The PDK used here is IHP SG13G2 with a modified .lib file: the timing, capacitance and power values were changed, while the .lef, .gds and wire RC files are unchanged. All results below are for the modified .lib, and differ from what the original PDK gives.

## config.mk

```make
export PLATFORM = ihp-sg13g2
export DESIGN_NAME = mux_share_arbiter
export DESIGN_NICKNAME = d
export VERILOG_FILES = /design/src/rtl/mux_share_arbiter_pkg.sv /design/src/rtl/sel_mux2.sv /design/src/rtl/mux_share_arbiter.sv
export SDC_FILE = /design/constraint.sdc
export NUM_CORES = 1
export LEC_CHECK = 0
export ABC_AREA = 1
export BUFFER_PORTS_ARGS = -buffer_cell sg13g2_buf_2
export CORE_AREA = 20 20 83 86
export CTS_CLUSTER_DIAMETER = 150
export DETAILED_ROUTE_END_ITERATION = 10
export DIE_AREA = 0 0 103 106
export LIB_FILES = /design/modified/sg13g2_stdcell_typ_1p20V_25C.lib
export PLACE_DENSITY = 0.43
export SYNTH_ARGS = -nofsm -noshare
export SYNTH_HDL_FRONTEND = slang
export SYNTH_SLANG_ARGS = --single-unit
```

## constraint.sdc

```tcl
create_clock -name clk -period 0.8 [get_ports clk]
set_input_delay 0.12 -clock clk [delete_from_list [all_inputs] [get_ports clk]]
set_output_delay 0.12 -clock clk [all_outputs]
set_load 0.05 [all_outputs]
```

## src/rtl/mux_share_arbiter_pkg.sv

```systemverilog
// Shared encodings for the two-requester mux-sharing arbiter:
// FSM state codes, source identifiers and a small state helper.
package mux_share_arbiter_pkg;

  // FSM state codes
  localparam logic [1:0] IDLE    = 2'd0;
  localparam logic [1:0] SERVE_A = 2'd1;
  localparam logic [1:0] SERVE_B = 2'd2;

  // Source tags carried on out_src and kept in the last-served register
  localparam logic SRC_A = 1'b0;
  localparam logic SRC_B = 1'b1;

  // Map a source tag to the state that serves it
  function automatic logic [1:0] serve_state(input logic src);
    return src ? SERVE_B : SERVE_A;
  endfunction

endpackage

```

## src/rtl/sel_mux2.sv

```systemverilog
// WIDTH-bit 2:1 select: y = s ? b : a, built bit by bit.
module sel_mux2 #(
  parameter int WIDTH = 2
) (
  input  logic [WIDTH-1:0] a,
  input  logic [WIDTH-1:0] b,
  input  logic             s,
  output logic [WIDTH-1:0] y
);

  generate
    for (genvar gi = 0; gi < WIDTH; gi++) begin : g_bit
      assign y[gi] = s ? b[gi] : a[gi];
    end
  endgenerate

endmodule

```

## src/rtl/mux_share_arbiter.sv

```systemverilog
// Round-robin arbiter sharing one 2:1 select datapath between requesters
// A and B. A grant lasts at most HOLD_MAX beats while the other side waits;
// the selected word is captured into a valid/ready output register.
module mux_share_arbiter
  import mux_share_arbiter_pkg::*;
#(
  parameter int WIDTH    = 2,
  parameter int HOLD_MAX = 4
) (
  input  logic             clk,
  input  logic             rst,
  input  logic             req_a,
  input  logic [WIDTH-1:0] data_a,
  output logic             ack_a,
  input  logic             req_b,
  input  logic [WIDTH-1:0] data_b,
  output logic             ack_b,
  output logic             out_valid,
  input  logic             out_ready,
  output logic [WIDTH-1:0] out_data,
  output logic             out_src,
  output logic             busy
);

  // Counter just wide enough for 0..HOLD_MAX-1 (at least one bit)
  localparam int CW = (HOLD_MAX > 1) ? $clog2(HOLD_MAX) : 1;
  localparam logic [CW-1:0] CNT_MAX = CW'(HOLD_MAX - 1);

  logic [1:0]       state_reg, state_next;
  logic             last_reg, last_next;
  logic [CW-1:0]    beat_reg, beat_next;
  logic             sel;
  logic             serving;
  logic             req_cur;
  logic             req_oth;
  logic             can_load;
  logic             load;
  logic [WIDTH-1:0] mux_y;

  assign sel      = (state_reg == SERVE_B);
  assign serving  = (state_reg == SERVE_A) || (state_reg == SERVE_B);
  assign req_cur  = sel ? req_b : req_a;
  assign req_oth  = sel ? req_a : req_b;
  assign can_load = !out_valid || out_ready;
  assign load     = serving && req_cur && can_load;
  assign ack_a    = load && !sel;
  assign ack_b    = load && sel;
  assign busy     = (state_reg != IDLE);

  sel_mux2 #(.WIDTH(WIDTH)) u_sel_mux2 (
    .a (data_a),
    .b (data_b),
    .s (sel),
    .y (mux_y)
  );

  // Next-state logic: grant from IDLE, hand over on drop or exhausted burst.
  // The final word is recognised by req falling the cycle after its ack.
  always_comb begin
    state_next = state_reg;
    last_next  = last_reg;
    beat_next  = beat_reg;
    case (state_reg)
      IDLE: begin
        if (req_a && req_b) begin
          state_next = serve_state(!last_reg);
        end else if (req_a) begin
          state_next = SERVE_A;
        end else if (req_b) begin
          state_next = SERVE_B;
        end
      end
      SERVE_A, SERVE_B: begin
        if (!req_cur) begin
          state_next = req_oth ? serve_state(!sel) : IDLE;
          last_next  = sel;
          beat_next  = '0;
        end else if (load && (beat_reg == CNT_MAX) && req_oth) begin
          state_next = serve_state(!sel);
          last_next  = sel;
          beat_next  = '0;
        end else if (load && (beat_reg != CNT_MAX)) begin
          beat_next = beat_reg + 1'b1;
        end
      end
      default: begin
        state_next = IDLE;
      end
    endcase
  end

  // Arbitration state: FSM, last-served side and burst counter
  always_ff @(posedge clk or posedge rst) begin
    if (rst) begin
      state_reg <= IDLE;
      last_reg  <= SRC_B;
      beat_reg  <= '0;
    end else begin
      state_reg <= state_next;
      last_reg  <= last_next;
      beat_reg  <= beat_next;
    end
  end

  // Output register: load the selected word, or empty it once consumed
  always_ff @(posedge clk or posedge rst) begin
    if (rst) begin
      out_valid <= 1'b0;
      out_data  <= '0;
      out_src   <= SRC_A;
    end else if (load) begin
      out_valid <= 1'b1;
      out_data  <= mux_y;
      out_src   <= sel;
    end else if (out_valid && out_ready) begin
      out_valid <= 1'b0;
    end
  end

endmodule
```

## ihp-sg13g2_excerpts/config.mk

```make
# From ihp-sg13g2/config.mk (excerpt)
# The design's config.mk overrides what is set with ?=.
export DONT_USE_CELLS += \
sg13g2_lgcp_1 \
sg13g2_sighold \
sg13g2_slgcp_1 \
sg13g2_dfrbp_2
export CORE_MARGIN ?= 17.5
export PLACE_DENSITY ?= 0.65
export MIN_ROUTING_LAYER    ?= Metal2
export MAX_ROUTING_LAYER    ?= Metal5
```

## ihp-sg13g2_excerpts/tech.lef

```lef
# From ihp-sg13g2/lef/sg13g2_tech.lef (excerpt)
LAYER Metal1
  TYPE ROUTING ;
  DIRECTION HORIZONTAL ;
  PITCH 0.42 ;
  WIDTH 0.16 ;
END Metal1
LAYER Metal2
  TYPE ROUTING ;
  DIRECTION VERTICAL ;
  PITCH 0.48 ;
  WIDTH 0.20 ;
END Metal2
LAYER Metal3
  TYPE ROUTING ;
  DIRECTION HORIZONTAL ;
  PITCH 0.42 ;
  WIDTH 0.20 ;
END Metal3
LAYER Metal4
  TYPE ROUTING ;
  DIRECTION VERTICAL ;
  PITCH 0.48 ;
  WIDTH 0.20 ;
END Metal4
LAYER Metal5
  TYPE ROUTING ;
  DIRECTION HORIZONTAL ;
  PITCH 0.42 ;
  WIDTH 0.20 ;
END Metal5
# From ihp-sg13g2/lef/sg13g2_stdcell.lef (excerpt)
SITE CoreSite
  CLASS CORE ;
  SIZE 0.48 BY 3.78 ;
END CoreSite
```

## ihp-sg13g2_excerpts/setRC.tcl

```tcl
# From ihp-sg13g2/setRC.tcl (excerpt)
# Resistance in kohm and capacitance in pF, per um of wire. Final timing uses extracted values instead.
set_layer_rc -layer Metal2 -resistance 2.53519E-03 -capacitance 1.69121E-04
set_layer_rc -layer Metal3 -resistance 1.54329E-03 -capacitance 1.82832E-04
set_layer_rc -layer Metal4 -resistance 6.31424E-04 -capacitance 1.66454E-04
set_layer_rc -layer Metal5 -resistance 6.84051E-04 -capacitance 8.57431E-05
set_wire_rc -signal -resistance 2.07259E-03 -capacitance 1.73072E-04
set_wire_rc -clock -resistance 2.48603E-03 -capacitance 1.44812E-04
```

## ihp-sg13g2_excerpts/modified/cells.lib

```liberty
/* modified .lib (not the original values) */
/* An excerpt, not the whole library; the values are the modified ones that the flow read. It holds,
   for a selection of cell families, the type with the most instances after synthesis of run 1. It
   also covers part of the worst setup path after synthesis of run 1. Some of that path's arcs have
   their delay table, with only the index points near the path's slews and loads. The other tables
   are samples, cut to their first index points. Everything else is left out. */
/* /design/modified/sg13g2_stdcell_typ_1p20V_25C.lib (modified) */
library (sg13g2_stdcell_typ_1p20V_25C) {
  delay_model : table_lookup;
  capacitive_load_unit (1,pf);
  leakage_power_unit : "1pW";
  time_unit : "1ns";
  voltage_unit : "1V";
  nom_voltage : 1.2;
  power_lut_template (POWER_7x7ds1) {
    variable_1 : input_transition_time;
    variable_2 : total_output_net_capacitance;
  }
  lu_table_template (TIMING_DELAY_7x7ds1) {
    variable_1 : input_net_transition;
    variable_2 : total_output_net_capacitance;
  }
  power_lut_template (passive_POWER_7x1ds1) {
    variable_1 : input_transition_time;
  }
  cell (sg13g2_a21o_1) {
    area : 12.7008;
    cell_leakage_power : 169.377;
    pin (X) {
      direction : "output";
      function : "((A1*A2)+B1)";
      timing () {
        related_pin : "A1";
        timing_sense : positive_unate;
        timing_type : combinational;
        cell_rise (TIMING_DELAY_7x7ds1) {
          index_1 ("0.0186, 0.0966, 0.174");
          index_2 ("0.001, 0.0234");
          values ( \
            "0.100153, 0.18781", \
            "0.144637, 0.232449", \
            "0.176163, 0.265367" \
          );
        }
      }
    }
    pin (A1) {
      direction : "input";
      capacitance : 0.00293499;
      rise_capacitance : 0.00292678;
      fall_capacitance : 0.00294321;
    }
    pin (A2) {
      direction : "input";
      capacitance : 0.00303193;
      rise_capacitance : 0.0030795;
      fall_capacitance : 0.00298434;
    }
    pin (B1) {
      direction : "input";
      capacitance : 0.00284216;
      rise_capacitance : 0.00291164;
      fall_capacitance : 0.00277269;
    }
  }
  cell (sg13g2_dfrbpq_1) {
    area : 48.9888;
    cell_leakage_power : 867.877;
    pin (Q) {
      direction : "output";
      function : "IQ";
      timing () {
        related_pin : "CLK";
        timing_sense : non_unate;
        timing_type : rising_edge;
        cell_fall (TIMING_DELAY_7x7ds1) {
          index_1 ("0.0186, 0.0966, 0.174");
          index_2 ("0.001, 0.0234");
          values ( \
            "0.132685, 0.179841", \
            "0.165029, 0.212294", \
            "0.186772, 0.234012" \
          );
        }
      }
    }
    pin (CLK) {
      direction : "input";
      capacitance : 0.00279738;
      rise_capacitance : 0.00299904;
      fall_capacitance : 0.0025621;
      internal_power () {
        rise_power (passive_POWER_7x1ds1) {
          index_1 ("0.0186, 0.0966");
          values ( \
            "0.00938978, 0.00906142" \
          );
        }
      }
    }
    pin (D) {
      direction : "input";
      capacitance : 0.00143382;
      rise_capacitance : 0.00142363;
      fall_capacitance : 0.00144402;
    }
    pin (RESET_B) {
      direction : "input";
      capacitance : 0.00513753;
      rise_capacitance : 0.00514756;
      fall_capacitance : 0.00512916;
    }
    ff (IQ,IQN) {
      clear : "RESET_B'";
      clocked_on : "CLK";
      next_state : "D";
    }
  }
  cell (sg13g2_inv_1) {
    area : 5.4432;
    cell_leakage_power : 100.175;
    pin (Y) {
      direction : "output";
      function : "!(A)";
      internal_power () {
        related_pin : "A";
        rise_power (POWER_7x7ds1) {
          index_1 ("0.0186, 0.0966, 0.174");
          index_2 ("0.001, 0.0234");
          values ( \
            "0.00165502, 0.00212826", \
            "0.00165453, 0.00186483", \
            "0.00185453, 0.00180411" \
          );
        }
      }
    }
    pin (A) {
      direction : "input";
      capacitance : 0.00361299;
      rise_capacitance : 0.00367819;
      fall_capacitance : 0.00354779;
    }
  }
  cell (sg13g2_inv_4) {
    area : 10.8864;
    pin (Y) {
      direction : "output";
      function : "!(A)";
      timing () {
        related_pin : "A";
        timing_sense : negative_unate;
        timing_type : combinational;
        cell_rise (TIMING_DELAY_7x7ds1) {
          index_1 ("0.0186, 0.0966, 0.174");
          index_2 ("0.001, 0.0936");
          values ( \
            "0.0125325, 0.0633072", \
            "0.0232995, 0.095118", \
            "0.0284782, 0.120255" \
          );
        }
      }
    }
    pin (A) {
      direction : "input";
      capacitance : 0.0141386;
      rise_capacitance : 0.0143921;
      fall_capacitance : 0.0138849;
    }
  }
  cell (sg13g2_nand2_1) {
    area : 7.2576;
    cell_leakage_power : 98.3072;
    pin (Y) {
      direction : "output";
      function : "!(A*B)";
      internal_power () {
        related_pin : "B";
        rise_power (POWER_7x7ds1) {
          index_1 ("0.0186, 0.0966, 0.174");
          index_2 ("0.001, 0.0234, 0.039");
          values ( \
            "0.00237851, 0.00255841, 0.00252831", \
            "0.00219249, 0.00239242, 0.00239876", \
            "0.00233435, 0.00231723, 0.00236247" \
          );
        }
      }
    }
    pin (A) {
      direction : "input";
      capacitance : 0.00380943;
      rise_capacitance : 0.00386448;
      fall_capacitance : 0.00375437;
    }
    pin (B) {
      direction : "input";
      capacitance : 0.00393112;
      rise_capacitance : 0.00408676;
      fall_capacitance : 0.00377546;
    }
  }
  cell (sg13g2_nand2_2) {
    area : 10.8864;
    pin (Y) {
      direction : "output";
      function : "!(A*B)";
      timing () {
        related_pin : "A";
        timing_sense : negative_unate;
        timing_type : combinational;
        cell_rise (TIMING_DELAY_7x7ds1) {
          index_1 ("0.0186, 0.0966, 0.174");
          index_2 ("0.001, 0.0468");
          values ( \
            "0.015538, 0.0658868", \
            "0.0296186, 0.0983075", \
            "0.0364221, 0.123852" \
          );
        }
        cell_fall (TIMING_DELAY_7x7ds1) {
          index_1 ("0.0186, 0.0966, 0.174");
          index_2 ("0.001, 0.0468");
          values ( \
            "0.0210968, 0.0976501", \
            "0.0369848, 0.129113", \
            "0.0459491, 0.156441" \
          );
        }
      }
      timing () {
        related_pin : "B";
        timing_sense : negative_unate;
        timing_type : combinational;
        cell_fall (TIMING_DELAY_7x7ds1) {
          index_1 ("0.0186, 0.0966");
          index_2 ("0.001, 0.0468");
          values ( \
            "0.0254902, 0.101221", \
            "0.0435902, 0.129316" \
          );
        }
      }
    }
    pin (A) {
      direction : "input";
      capacitance : 0.00738094;
      rise_capacitance : 0.00750317;
      fall_capacitance : 0.00725872;
    }
    pin (B) {
      direction : "input";
      capacitance : 0.00754133;
      rise_capacitance : 0.00785705;
      fall_capacitance : 0.00722561;
    }
  }
  cell (sg13g2_nand2b_1) {
    area : 9.072;
    pin (Y) {
      direction : "output";
      function : "!(!A_N*B)";
      timing () {
        related_pin : "A_N";
        timing_sense : positive_unate;
        timing_type : combinational;
        cell_rise (TIMING_DELAY_7x7ds1) {
          index_1 ("0.174, 0.3294, 0.6408");
          index_2 ("0.001, 0.0234, 0.039");
          values ( \
            "0.080921, 0.131573, 0.164739", \
            "0.103446, 0.155801, 0.1889", \
            "0.133881, 0.190947, 0.22386" \
          );
        }
      }
    }
    pin (A_N) {
      direction : "input";
      capacitance : 0.00295968;
      rise_capacitance : 0.00299917;
      fall_capacitance : 0.00292018;
    }
    pin (B) {
      direction : "input";
      capacitance : 0.00399349;
      rise_capacitance : 0.0041497;
      fall_capacitance : 0.00383729;
    }
  }
  cell (sg13g2_nor2_1) {
    area : 7.2576;
    cell_leakage_power : 163.359;
    pin (Y) {
      direction : "output";
      function : "!(A+B)";
    }
    pin (A) {
      direction : "input";
      capacitance : 0.00352719;
      rise_capacitance : 0.00349413;
      fall_capacitance : 0.00356025;
    }
    pin (B) {
      direction : "input";
      capacitance : 0.00338611;
      rise_capacitance : 0.00347161;
      fall_capacitance : 0.00330059;
    }
  }
  cell (sg13g2_nor2_2) {
    area : 10.8864;
    pin (Y) {
      direction : "output";
      function : "!(A+B)";
      timing () {
        related_pin : "B";
        timing_sense : negative_unate;
        timing_type : combinational;
        cell_rise (TIMING_DELAY_7x7ds1) {
          index_1 ("0.0186, 0.0966, 0.174");
          index_2 ("0.0234, 0.039, 0.0648");
          values ( \
            "0.0854128, 0.124678, 0.188994", \
            "0.114588, 0.154735, 0.219502", \
            "0.138987, 0.182686, 0.249236" \
          );
        }
      }
    }
    pin (A) {
      direction : "input";
      capacitance : 0.00673185;
      rise_capacitance : 0.00667882;
      fall_capacitance : 0.00678489;
    }
    pin (B) {
      direction : "input";
      capacitance : 0.00650101;
      rise_capacitance : 0.0066713;
      fall_capacitance : 0.00633071;
    }
  }
  cell (sg13g2_o21ai_1) {
    area : 9.072;
    cell_leakage_power : 153.234;
    pin (Y) {
      direction : "output";
      function : "!((A1+A2)*B1)";
      timing () {
        related_pin : "A1";
        timing_sense : negative_unate;
        timing_type : combinational;
        cell_rise (TIMING_DELAY_7x7ds1) {
          index_1 ("0.0186, 0.0966, 0.174");
          index_2 ("0.001, 0.0234");
          values ( \
            "0.0775361, 0.259407", \
            "0.110604, 0.296997", \
            "0.132105, 0.329167" \
          );
        }
      }
    }
    pin (A1) {
      direction : "input";
      capacitance : 0.00374242;
      rise_capacitance : 0.00384524;
      fall_capacitance : 0.0036396;
    }
    pin (A2) {
      direction : "input";
      capacitance : 0.00370807;
      rise_capacitance : 0.00391557;
      fall_capacitance : 0.00350056;
    }
    pin (B1) {
      direction : "input";
      capacitance : 0.00356269;
      rise_capacitance : 0.00366258;
      fall_capacitance : 0.0034628;
    }
  }
}
```

Results with the modified .lib:
Word level (Yosys, flattened, before mapping)
Index checks and enable logic that the tools add are counted.
{"block": "word_totals", "regBits": 9, "out_inout_bits": 7}
{"block": "classes", "addsub": 1, "n_eq_ne": 8, "mux": 20, "reduce_logical": 20}
{"operator": "$mux W2", "n": 11}
{"operator": "$logic_and A1 B1 Y1", "n": 9}
{"operator": "$mux W1", "n": 8}
{"operator": "$reduce_and A2 Y1", "n": 3}
{"operator": "$eq A2 B2 Y1 const B", "n": 2}
{"operator": "$ne A4 B4 Y1 const B", "n": 1}
{"operator": "$pmux W2 S2", "n": 1}
{"operator": "$reduce_bool A2 Y1", "n": 2}
{"operator": "$ne A3 B1 Y1 const B", "n": 1}
{"operator": "$ne A3 B3 Y1 const B", "n": 1}
{"operator": "$add A2 B1 Y2 const B", "n": 1}
{"operator": "$eq A2 B1 Y1 const B", "n": 1}
{"operator": "$logic_not A1 Y1", "n": 2}
{"operator": "$logic_not A2 Y1", "n": 1}
{"operator": "$logic_or A1 B1 Y1", "n": 2}
{"operator": "$ne A2 B1 Y1 const B", "n": 1}
{"operator": "$ne A2 B2 Y1 const B", "n": 1}
{"operator": "$reduce_or A2 Y1", "n": 1}

Longest topological paths before layout
Gate-level depths: netlist of run 1.
{"block": "logic_depth", "depth_word": 9, "depth_mapped": 11, "mapped_depth_nobuf": 11}

By module
From an unflattened synthesis of run 1, not the netlist that was laid out.
{"block": "hier_totals", "cells_unflattened": 84, "hier_area_um2": 1066.9}
{"mod": "mux_share_arbiter", "n_inst": 1, "cells_each": 77, "area_per_inst_um2": 1005.2}
{"mod": "sel_mux2", "n_inst": 1, "cells_each": 7, "area_per_inst_um2": 61.7}

Worst setup path after synthesis of run 1
OpenSTA, ideal clock, no wires.
{"block": "synth_timing", "path_type": "register to register", "startpoint": "register state_reg[0]", "endpoint": "register out_src", "setup_time_ns": 0.099, "t_arrival_ns": 0.786, "slack_ns": -0.085, "path_stages_with_launch": 9, "path_buffers": 0, "synth_period_minus_slack_ns": 0.885, "cell_sequence": "dfrbpq_1 > inv_4 > nand2_2 > inv_1 > nand2_2 > nand2_2 > nand2_2 > nor2_2 > nand2b_1"}
{"block": "synth_via", "elab_chain_cells": 4, "elab_cells_between_ends": 6, "classes_between": "eq/ne: 2; mux: 1; reduce/logical: 3"}
{"item": "start: declaration", "line_no": "mux_share_arbiter.sv:29", "source": "logic [1:0] state_reg, state_next;"}
{"item": "start signal: assignment", "line_no": "mux_share_arbiter.sv:99", "source": "state_reg <= state_next;"}
{"item": "$eq A2 B2 Y1 / $eq A2 B1 Y1 (equally long branches)", "line_no": "mux_share_arbiter.sv:40, mux_share_arbiter.sv:41"}
{"item": "$mux W1 / $logic_or A1 B1 Y1 (equally long branches)", "line_no": "mux_share_arbiter.sv:42, mux_share_arbiter.sv:41"}
{"item": "$logic_and A1 B1 Y1 (2 in series)", "line_no": "mux_share_arbiter.sv:45", "source": "assign load = serving && req_cur && can_load;"}
{"item": "end signal: assignment", "line_no": "mux_share_arbiter.sv:114", "source": "out_src <= sel;"}
{"item": "end: declaration", "line_no": "mux_share_arbiter.sv:21", "source": "output logic out_src,"}
Parallel ways exist; a longest one is shown, timed or not.
A chain may end at the register's enable or synchronous reset.

Worst setup path after layout of run 1
{"block": "layout_timing", "startpoint": "register state_reg[0]", "endpoint": "output ack_b"}
{"block": "layout_via", "elab_chain_cells": 5, "elab_cells_between_ends": 7, "classes_between": "eq/ne: 2; mux: 1; reduce/logical: 4"}
{"item": "$eq A2 B2 Y1 / $eq A2 B1 Y1 (equally long branches)", "line_no": "mux_share_arbiter.sv:40, mux_share_arbiter.sv:41"}
{"item": "$mux W1 / $logic_or A1 B1 Y1 (equally long branches)", "line_no": "mux_share_arbiter.sv:42, mux_share_arbiter.sv:41"}
{"item": "$logic_and A1 B1 Y1 (2 in series)", "line_no": "mux_share_arbiter.sv:45"}
{"item": "$logic_and A1 B1 Y1 (*)", "line_no": "mux_share_arbiter.sv:47", "source": "assign ack_b = load && sel;"}
{"item": "end: declaration", "line_no": "mux_share_arbiter.sv:17", "source": "output logic ack_b,"}
Every way passes the cells marked *; elsewhere a longest branch is shown, timed or not.

Cells and area after synthesis of run 1, for the excerpt's cell types
{"cell": "nand2_1", "n": 21, "area_um2": 152.4}
{"cell": "dfrbpq_1", "n": 9, "area_um2": 440.9}
{"cell": "nand2_2", "n": 9, "area_um2": 98.0}
{"cell": "inv_1", "n": 9, "area_um2": 49.0}
{"cell": "nand2b_1", "n": 7, "area_um2": 63.5}
{"cell": "o21ai_1", "n": 5, "area_um2": 45.4}
{"cell": "nor2_1", "n": 5, "area_um2": 36.3}
{"cell": "a21o_1", "n": 1, "area_um2": 12.7}
{"cell": "inv_4", "n": 1, "area_um2": 10.9}
{"cell": "nor2_2", "n": 1, "area_um2": 10.9}
{"cell": "types not in the excerpt (2)", "n": 11, "area_um2": 98.0}
{"cell": "all cells", "n": 79, "area_um2": 1017.9}

Cell delays on the worst setup path before layout of run 1
OpenSTA, ideal clock, no wires.
{"block": "synth_path_start", "path_type": "register to register", "launch_clock_arrival_ns": 0.0000}
{"cell": "dfrbpq_1", "arc": "CLK->Q", "edge_in_out": "rise->fall", "input_slew_ns": 0.0000, "fanout": 3, "load_pF": 0.0212, "cell_delay_ns": 0.1675}
{"cell": "inv_4", "arc": "A->Y", "edge_in_out": "fall->rise", "input_slew_ns": 0.0623, "fanout": 1, "load_pF": 0.0075, "cell_delay_ns": 0.0230}
{"cell": "nand2_2", "arc": "A->Y", "edge_in_out": "rise->fall", "input_slew_ns": 0.0175, "fanout": 10, "load_pF": 0.0430, "cell_delay_ns": 0.0908}
{"cell": "inv_1", "arc": "A->Y", "edge_in_out": "fall->rise", "input_slew_ns": 0.1040, "fanout": 1, "load_pF": 0.0075, "cell_delay_ns": 0.0501}
{"cell": "nand2_2", "arc": "A->Y", "edge_in_out": "rise->fall", "input_slew_ns": 0.0406, "fanout": 2, "load_pF": 0.0102, "cell_delay_ns": 0.0418}
{"cell": "nand2_2", "arc": "A->Y", "edge_in_out": "fall->rise", "input_slew_ns": 0.0350, "fanout": 7, "load_pF": 0.0357, "cell_delay_ns": 0.0596}
{"cell": "nand2_2", "arc": "B->Y", "edge_in_out": "rise->fall", "input_slew_ns": 0.0686, "fanout": 7, "load_pF": 0.0284, "cell_delay_ns": 0.0861}
{"cell": "nor2_2", "arc": "B->Y", "edge_in_out": "fall->rise", "input_slew_ns": 0.0737, "fanout": 2, "load_pF": 0.0530, "cell_delay_ns": 0.1810}
{"cell": "nand2b_1", "arc": "A_N->Y", "edge_in_out": "rise->rise", "input_slew_ns": 0.2012, "fanout": 1, "load_pF": 0.0014, "cell_delay_ns": 0.0858}
{"block": "synth_capture", "t_arrival_ns": 0.7857, "t_required_ns": 0.7006, "slack_ns": -0.0851}

Results with the modified .lib:
==> flow_metrics.tcl, run 1 <==
set metrics [dict create \
    status "finished, violations left" \
    violations "setup timing" \
    grt_max_degree 8 \
    reg2reg_slack_ns 0 \
    grt.total_usage 0.02909 \
    skew_ns 0.004861 \
    power.leakage_nw 187.2 \
    core_sq_um 3774 \
    ant_nets 0 \
    stdcell_area_sq_um 1319 \
    cts_hold_buffers 0 \
    startpoint_type "register" \
    critPathCaptureType "output port" \
    gp_congestion 0.4531 \
    crit_top_cell "nand2_2" \
    synth.area.mux_share 0 \
    grt_pass1_wl_mm 3.412 \
    synth_comb_area_leader "simple AND/OR/NAND/NOR gates" \
    nets 119 \
    ys_warn_count 1 \
    syn_nets 88 \
    synth_area_sq_um 1018 \
    reg2reg_to "state_reg[1]$_DFFE_PP0P_" \
    n_tap_cell 0 \
    die_h_microns 106 \
    relSlewSlack 0.9343 \
    die_w_microns 103 \
    dieArea_sq_um 10920 \
    final_common_cell "buf_2" \
    place_hpwl_mm 1.713 \
    row_count 16 \
    worst_slew_pin_slew_ns 0.1646 \
    area_delta_synth_final_pct 29.59 \
    layout_common_cells "buf_2, nand2_1, nand2_2, nand3_1, inv_1" \
    first_iter_violations 28 \
    fin_util 0.3495 \
    synth_compound_area_frac 0.05704 \
    synth.distinct_cells 12 \
    peakVddDrop_mv 33.77 \
    cts_made_buffers 3 \
    cap_violations 0 \
    clkLatencyLatePin_ns 0.13 \
    hold_viol_final 0 \
    via_per_inst 5.000 \
    rsz0062_at_grt "true" \
    critical-path-max-stage-delay_ns 0.18 \
    whs_path_depth 3 \
    slowest_stage "dfrbpq_2" \
    setup_viol 2 \
    drv_fanout 0 \
    worstReg2RegStart "state_reg[0]$_DFFE_PP0P_" \
    post-route-drc-count 0 \
    worst_hold_path.endpoint "out_valid$_DFFE_PP0P_" \
    n_fill_cell 263 \
    wl_metal2_mm 1.359 \
    post_dp_cell_area_sq_um 1207 \
    io_pins 16 \
    min_path_type "in -> reg" \
    initial_utilization 0.2697 \
    grt_pass1_vias 602 \
    ys_seq_area_frac 0.4332 \
    diodes 0 \
    cts_tree "done" \
    crit_family "simple AND/OR/NAND/NOR gates" \
    cp_max_fo 5 \
    firstDrtPassIters 4 \
    maxSlewViolCount 0 \
    num_vias 545 \
    synth-simple-area-share 0.4439 \
    crit_required_ns 0.68 \
    cts_htree_levels 1 \
    finalCritPeriodShare 1.019 \
    path_buf_inv 3 \
    fmaxAchievable_mhz 1227 \
    clk_pin_slew_worst_paths_ns 0.05 \
    synthXorXnorAreaFrac 0 \
    wire_per_inst_microns 19.46 \
    min_from "out_ready" \
    cts.sinks 9 \
    clk_path_buf_depth 2 \
    reg2reg_depth 11 \
    arrival_ns 0.70 \
    finalWirelength_mm 2.121 \
    grt-ovfl-total 0 \
    path_cells "inv_4, nand2_2, nand2_2, nand2_2, inv_4, nand2_2, nor2_2, buf_8" \
    metal3_length_microns 754 \
    drive_gt1_frac 0.3578 \
    io_buffer_count 15 \
    ys_ff_latch 9 \
    antenna_found_initial 0 \
    metal4_wirelength_microns 7 \
    critical_path_class "reg -> out" \
    worst_slack_ns -0.01513 \
    fin_crit_ns 0.8151 \
    synth_cells 79 \
    root_buffer "buf_2" \
    avgSynthCellArea_sq_um 12.88 \
    powerDensity_nw_per_um2 1761 \
]
[Yosys cell counts]
cell,instances,area [sq um]
dfrbpq_1,9,440.9
o21ai_1,5,45.36
nand2b_1,7,63.50
inv_2,1,7.258
inv_1,9,48.99
nand2_1,21,152.4
nor2_1,5,36.29
inv_4,1,10.89
nor2_2,1,10.89
nand2_2,9,97.98
nand3_1,10,90.72
a21o_1,1,12.70
[tightest hold or removal path: stages]
cell	delay, ns
buf_2	0.04
nand2b_1	0.07
nand2_1	0.04
[metal layers]
metal | part of all wire | GRT usage | vias to the layer above
Metal1 | - | - | 312
Metal4 | 0.0033 | 0 | 0
Metal2 | 0.64 | 0.08138 | 229
Metal3 | 0.36 | 0.04115 | 4
Metal5 | 0 | 0 | -
[timing repair]
action	in CTS	in global routing
gates resized for setup	8	2
pin swaps	4	0
setup buffers	4	2
setup endpoints to repair	2	9
[cell type report]
type	count	area (sq um)	area share
Timing Repair Buffer	26	252.2	0.1912
Clock buffer	4	36.29	0.02751
Multi-Input combinational cell	59	513.5	0.3893
Inverter	11	72.58	0.05502
Sequential cell	9	444.5	0.3370
[metrics by stage]
stage / power [mW] / instances / setup TNS (ns) / hold WS [ns] / setup WS (ns)
after CTS: 2.357 / 108 / -0.09351 / 0.1632 / -0.03377
after floorplan: 1.781 / 79 / -0.08026 / 0.2253 / -0.07290
final: 2.323 / 109 / -0.01679 / 0.1706 / -0.01513
after global routing: 2.526 / 109 / -0.5737 / 0.1622 / -0.08682
after detailed placement: 2.081 / 100 / 0 / 0.2421 / 0.02643
after global placement: 2.083 / 100 / 0 / 0.2404 / 0.04817
[worst max path at each step]
stage                              from                        to  slack, ns  cells after the start
6_report       state_reg[0]$_DFFE_PP0P_                     ack_b      -0.02                      8
4_1_cts        state_reg[0]$_DFFE_PP0P_                     ack_b      -0.03                      8
2_1_floorplan  state_reg[0]$_DFFE_PP0P_       out_src$_DFFE_PP0P_      -0.07                      8
3_3_place_gp   state_reg[1]$_DFFE_PP0P_   beat_reg[0]$_DFFE_PP0P_       0.05                     10
3_5_place_dp   state_reg[0]$_DFFE_PP0P_  state_reg[0]$_DFFE_PP0P_       0.03                      6
5_1_grt        state_reg[0]$_DFFE_PP0P_                     ack_b      -0.09                      8
[power breakdown]
group	total (mW)	internal, mW	switching (mW)
sequential	0.863	0.770	0.0938
clock	0.174	0.0738	0.100
combinational	1.29	0.442	0.844
[cell families after synthesis]
kind of cell / count (synthesis)
buf+inv: 11
flops: 9
simple gates: 53
compound gates: 6
Note: power is estimated with default switching activity, not from simulation.
==> run 2: changes to the inputs <==
- PLACE_DENSITY: 0.43 -> default
- PLACE_DENSITY_LB_ADDON: default -> 0.12
Results with the modified .lib:
==> run 2 against run 1 <==
Against the previous run:
- the run still ends with setup timing unresolved
- worst hold slack worse by 0.0044 ns
- flip-flop and latch count unchanged
- power up 4.4%
- core utilization up 2.0 points
- clock-buffer cell count unchanged
- largest cell class unchanged
- largest power group unchanged
==> flow_metrics.tcl, run 2 (same netlist as run 1, synthesis figures left out) <==
set metrics [dict create \
    grt_max_degree 9 \
    startpoint_type "register" \
    cap_violations 0 \
    wire_per_inst_microns 18.44 \
    clkPwrFrac 0.072 \
    worst_hold_path.endpoint "out_valid$_DFFE_PP0P_" \
    rsz0062_at_grt "true" \
    diodes 0 \
    cts_made_buffers 3 \
    setup_viol 5 \
    core_sq_um 3774 \
    place_hpwl_mm 1.595 \
    status "finished, violations left" \
    metal4_wirelength_microns 33 \
    nets 124 \
    crit_required_ns 0.68 \
    worstReg2RegStart "state_reg[0]$_DFFE_PP0P_" \
    p_sw_mw 1.077 \
    fin_tns_setup_ns -0.04684 \
    root_buffer "buf_2" \
    cts_hold_buffers 0 \
    relSlewSlack 0.9331 \
    min_from "out_ready" \
    grt_pass1_wl_mm 3.384 \
    grt-ovfl-total 0 \
    p_seq_frac 0.357 \
    worst_slack_ns -0.02289 \
    finalHoldWorstSlack_ns 0.1662 \
    critical_path_class "reg -> out" \
    powerDensity_nw_per_um2 1739 \
    fmaxAchievable_mhz 1215 \
    finalWirelength_mm 2.102 \
    hold_viol_final 0 \
    finalCritPeriodShare 1.029 \
    drive_gt1_frac 0.4035 \
    dieArea_sq_um 10920 \
    wl_metal2_mm 1.257 \
    n_tap_cell 0 \
    worst_slew_pin_slew_ns 0.1677 \
    io_buffer_count 15 \
    layout_common_cells "buf_2, nand2_1, nand2_2" \
    violations "setup timing" \
    antenna_found_initial 0 \
    cts_tree "done" \
    critPathCaptureType "output port" \
    grt.total_usage 0.02832 \
    first_iter_violations 26 \
    num_vias 556 \
    firstDrtPassIters 4 \
    reg2reg_slack_ns -0.02 \
    p_comb_frac 0.572 \
    p_sw_frac 0.4440 \
    clk_path_buf_depth 2 \
    post-route-drc-count 0 \
    final_common_cell "buf_2" \
    maxSlewViolCount 0 \
    skew_ns 0.003484 \
    arrival_ns 0.70 \
    whs_path_depth 3 \
    total_power_mw 2.426 \
    die_w_microns 103 \
    clk_pin_slew_worst_paths_ns 0.05 \
    peakVddDrop_mv 9.317 \
    place_ws_ns 0.03268 \
    cts.sinks 9 \
    fin_crit_ns 0.8229 \
    min_path_type "in -> reg" \
    row_count 16 \
    grt_pass1_vias 592 \
    cp_max_fo 5 \
    metal3_length_microns 811 \
    initial_utilization 0.2697 \
    cts_htree_levels 1 \
    drv_fanout 0 \
    clkLatencyLatePin_ns 0.13 \
    die_h_microns 106 \
    reg2reg_to "beat_reg[0]$_DFFE_PP0P_" \
    via_per_inst 4.877 \
    gp_congestion 0.4636 \
    reg2reg_depth 10 \
    power.leakage_nw 182.6 \
    ant_nets 0 \
    io_pins 16 \
    internal_power_mw 1.349 \
    area_delta_synth_final_pct 37.08 \
]
==> run 2: power groups by stage <==
stage	clock network (mW)	logic (mW)	registers [mW]
finish	0.173	1.39	0.866
global route	0.201	1.53	0.881
CTS	0.182	1.37	0.865
detailed placement	0	1.20	0.870
global placement	0	1.21	0.865
floorplan	0	0.777	1.00
==> run 2: worst max-delay path by stage <==
stage / start / end / cells past startpoint / slack, ns
after floorplan: state_reg[0]$_DFFE_PP0P_ / out_src$_DFFE_PP0P_ / 8 / -0.07
after global placement: state_reg[0]$_DFFE_PP0P_ / beat_reg[0]$_DFFE_PP0P_ / 11 / 0.04
after detailed placement: state_reg[0]$_DFFE_PP0P_ / beat_reg[0]$_DFFE_PP0P_ / 11 / 0.03
after CTS: state_reg[0]$_DFFE_PP0P_ / ack_b / 8 / -0.03
after global routing: state_reg[0]$_DFFE_PP0P_ / ack_b / 8 / -0.09
final: state_reg[0]$_DFFE_PP0P_ / ack_b / 8 / -0.02
==> run 2: layout make-up <==
type | count | area [sq um]
fill | 265 | 2379
multi-input combinational | 59 | 528.0
sequential | 9 | 444.5
timing repair buffer | 31 | 313.9
inverter | 11 | 72.58
clock buffer | 4 | 36.29
==> run 2: critical path: stages (launching register included) <==
cell	delay [ns]
dfrbpq_2	0.18
inv_4	0.02
nand2_2	0.07
nand2_2	0.04
nand2_2	0.05
inv_4	0.03
nand2_2	0.04
nor2_2	0.07
buf_8	0.08
==> run 2: stage by stage <==
step	area, sq um	cells	util
after floorplan	1025	79	-
after global placement	1214	101	0.3216
after detailed placement	1214	101	0.3216
after CTS	1359	112	0.3601
after global routing	1395	114	0.3697
final	1395	114	0.3697
==> run 2: timing repair <==
item	in CTS	in global routing
cloned	0	0
setup buffers	7	2
setup endpoints to repair	2	8
hold endpoints to repair	0	0
resized for setup	10	4
pin swaps	5	2
==> run 2: layer usage <==
| metal | share of wire | GRT usage | vias up |
|---|---|---|---|
| Metal2 | 0.60 | 0.07448 | 225 |
| Metal4 | 0.016 | 0 | 0 |
| Metal1 | - | - | 323 |
| Metal3 | 0.39 | 0.04345 | 8 |
| Metal5 | 0 | 0 | - |
==> run 3: changes to the inputs <==
- RECOVER_POWER: default -> 25
- clock period: 0.8 -> 1.06 ns (I/O delays scaled with it)
Results with the modified .lib:
==> run 3 against run 2 <==
Against the previous run:
- flip-flop and latch count stayed put
- global-route usage is 0.14 points lower
- combinational power is 36% lower
- the run now ends clean
- clock-buffer cell count stayed put
- final area is 10% lower
- sequential power is 25% lower
- register-to-register slack better by 0.24 ns
==> flow_metrics.tcl, run 3 (same netlist as run 1, synthesis figures left out) <==
set metrics [dict create \
    slowest_stage "dfrbpq_1" \
    path_buf_inv 3 \
    first_iter_violations 12 \
    gp_congestion 0.4668 \
    status "complete, no violations" \
    crit_required_ns 0.90 \
    nets 115 \
    worstReg2RegStart "state_reg[0]$_DFFE_PP0P_" \
    relSlewSlack 0.9360 \
    num_vias 539 \
    drive_gt1_frac 0.3048 \
    grt_pass1_vias 524 \
    wire_per_inst_microns 18.45 \
    die_h_microns 106 \
    ant_nets 0 \
    fin_crit_ns 0.9658 \
    final_common_cell "nand2_1" \
    setup_viol 0 \
    clk_path_buf_depth 2 \
    post-route-drc-count 0 \
    crit_family "simple AND/OR/NAND/NOR gates" \
    cts.sinks 9 \
    die_w_microns 103 \
    area_delta_synth_final_pct 22.82 \
    peakVddDrop_mv 4.799 \
    cp_max_fo 8 \
    powerDensity_nw_per_um2 1339 \
    grt-ovfl-total 0 \
    cap_violations 0 \
    clk_pin_slew_worst_paths_ns 0.05 \
    min_path_type "in -> reg" \
    io_pins 16 \
    drv_fanout 0 \
    worst_hold_path.endpoint "out_valid$_DFFE_PP0P_" \
    power.leakage_nw 185.3 \
    row_count 16 \
    dieArea_sq_um 10920 \
    clkLatencyLatePin_ns 0.13 \
    io_buffer_count 15 \
    via_per_inst 5.133 \
    finalCritPeriodShare 0.9111 \
    fmaxAchievable_mhz 1035 \
    reg2reg_to "out_data[0]$_DFFE_PP0P_" \
    place_hpwl_mm 1.577 \
    arrival_ns 0.81 \
    initial_utilization 0.2697 \
    skew_ns 0.005254 \
    grt_pass1_wl_mm 3.110 \
    maxSlewViolCount 0 \
    layout_common_cells "nand2_1, buf_2, nand2_2, nand3_1" \
    cts_made_buffers 3 \
    min_from "out_ready" \
    grt_max_degree 9 \
    fin_tns_setup_ns 0 \
    root_buffer "buf_2" \
    grt.total_usage 0.02688 \
    reg2reg_slack_ns 0.22 \
    core_sq_um 3774 \
    n_tap_cell 0 \
    rsz0062_at_grt "false" \
    worst_slew_pin_slew_ns 0.1605 \
    reg2reg_depth 8 \
    crit_top_cell "nand2_2" \
    total_power_mw 1.674 \
    hold_viol_final 0 \
    diodes 0 \
    critical-path-max-stage-delay_ns 0.20 \
    antenna_found_initial 0 \
    path_cells "inv_4, nand2_2, inv_1, nand2_2, nand2_2, nand2_2, nor2_2, buf_4" \
    firstDrtPassIters 4 \
    whs_path_depth 3 \
    cts_htree_levels 1 \
    critical_path_class "reg -> out" \
    finalWirelength_mm 1.937 \
    critPathCaptureType "output port" \
    startpoint_type "register" \
    cts_tree "done" \
    finalHoldWorstSlack_ns 0.1855 \
]
run 3: cell types whose count changed in the layout (fill, tap and decap cells not counted), sizes merged:
cell	previous run	this run
buf	35	26
run 3: where the power goes:
group	switching (mW)	internal, mW
logic	0.604	0.288
registers	0.0719	0.575
clock network	0.0799	0.0558
run 3: worst min-delay path: cells and delay by family:
kind                   cells  cell delay (ns)
buffers and inverters      1             0.04
AND/OR/NAND/NOR            2             0.09
run 3: worst max-delay path by stage:
stage	startpoint	endpoint	slack, ns	cells past startpoint
2_1_floorplan	state_reg[0]$_DFFE_PP0P_	out_src$_DFFE_PP0P_	0.17	8
3_3_place_gp	state_reg[0]$_DFFE_PP0P_	ack_b	0.15	7
3_5_place_dp	state_reg[0]$_DFFE_PP0P_	ack_b	0.13	7
4_1_cts	state_reg[0]$_DFFE_PP0P_	ack_b	0.06	8
5_1_grt	state_reg[0]$_DFFE_PP0P_	ack_b	0.005	8
6_report	state_reg[0]$_DFFE_PP0P_	ack_b	0.09	8
run 3: per-layer routing:
metal | routed length (microns) | track usage | up-vias | share of wire
Metal1 | - | - | 305 | -
Metal2 | 1155 | 0.07080 | 230 | 0.60
Metal3 | 771 | 0.04115 | 4 | 0.40
Metal4 | 10 | 0 | 0 | 0.0052
Metal5 | 0 | 0 | - | 0
run 3: layout make-up:
| cell class | instances | area, sq um |
|---|---|---|
| multi-input cells | 59 | 513.5 |
| clock buffers | 4 | 36.29 |
| repair buffers | 22 | 192.3 |
| fillers | 278 | 2524 |
| flip-flops and latches | 9 | 440.9 |
| inverters | 11 | 67.13 |
run 3: repair_timing:
item	CTS	global route
endpoints found under the setup margin	1	1
pin swaps	1	0
setup buffers	1	4
resized for setup	2	0
hold buffers	0	0
gates cloned	0	0
run 3: per-stage QoR:
step                setup slack (ns)  instances  instance area (sq um)  utilization
global placement              0.1510         96                   1168       0.3096
detailed placement            0.1341         96                   1168       0.3096
floorplan                     0.1749         79                   1018            -
global route                0.004776        105                   1250       0.3313
finish                       0.09424        105                   1250       0.3313
CTS                          0.06342        101                   1221       0.3236
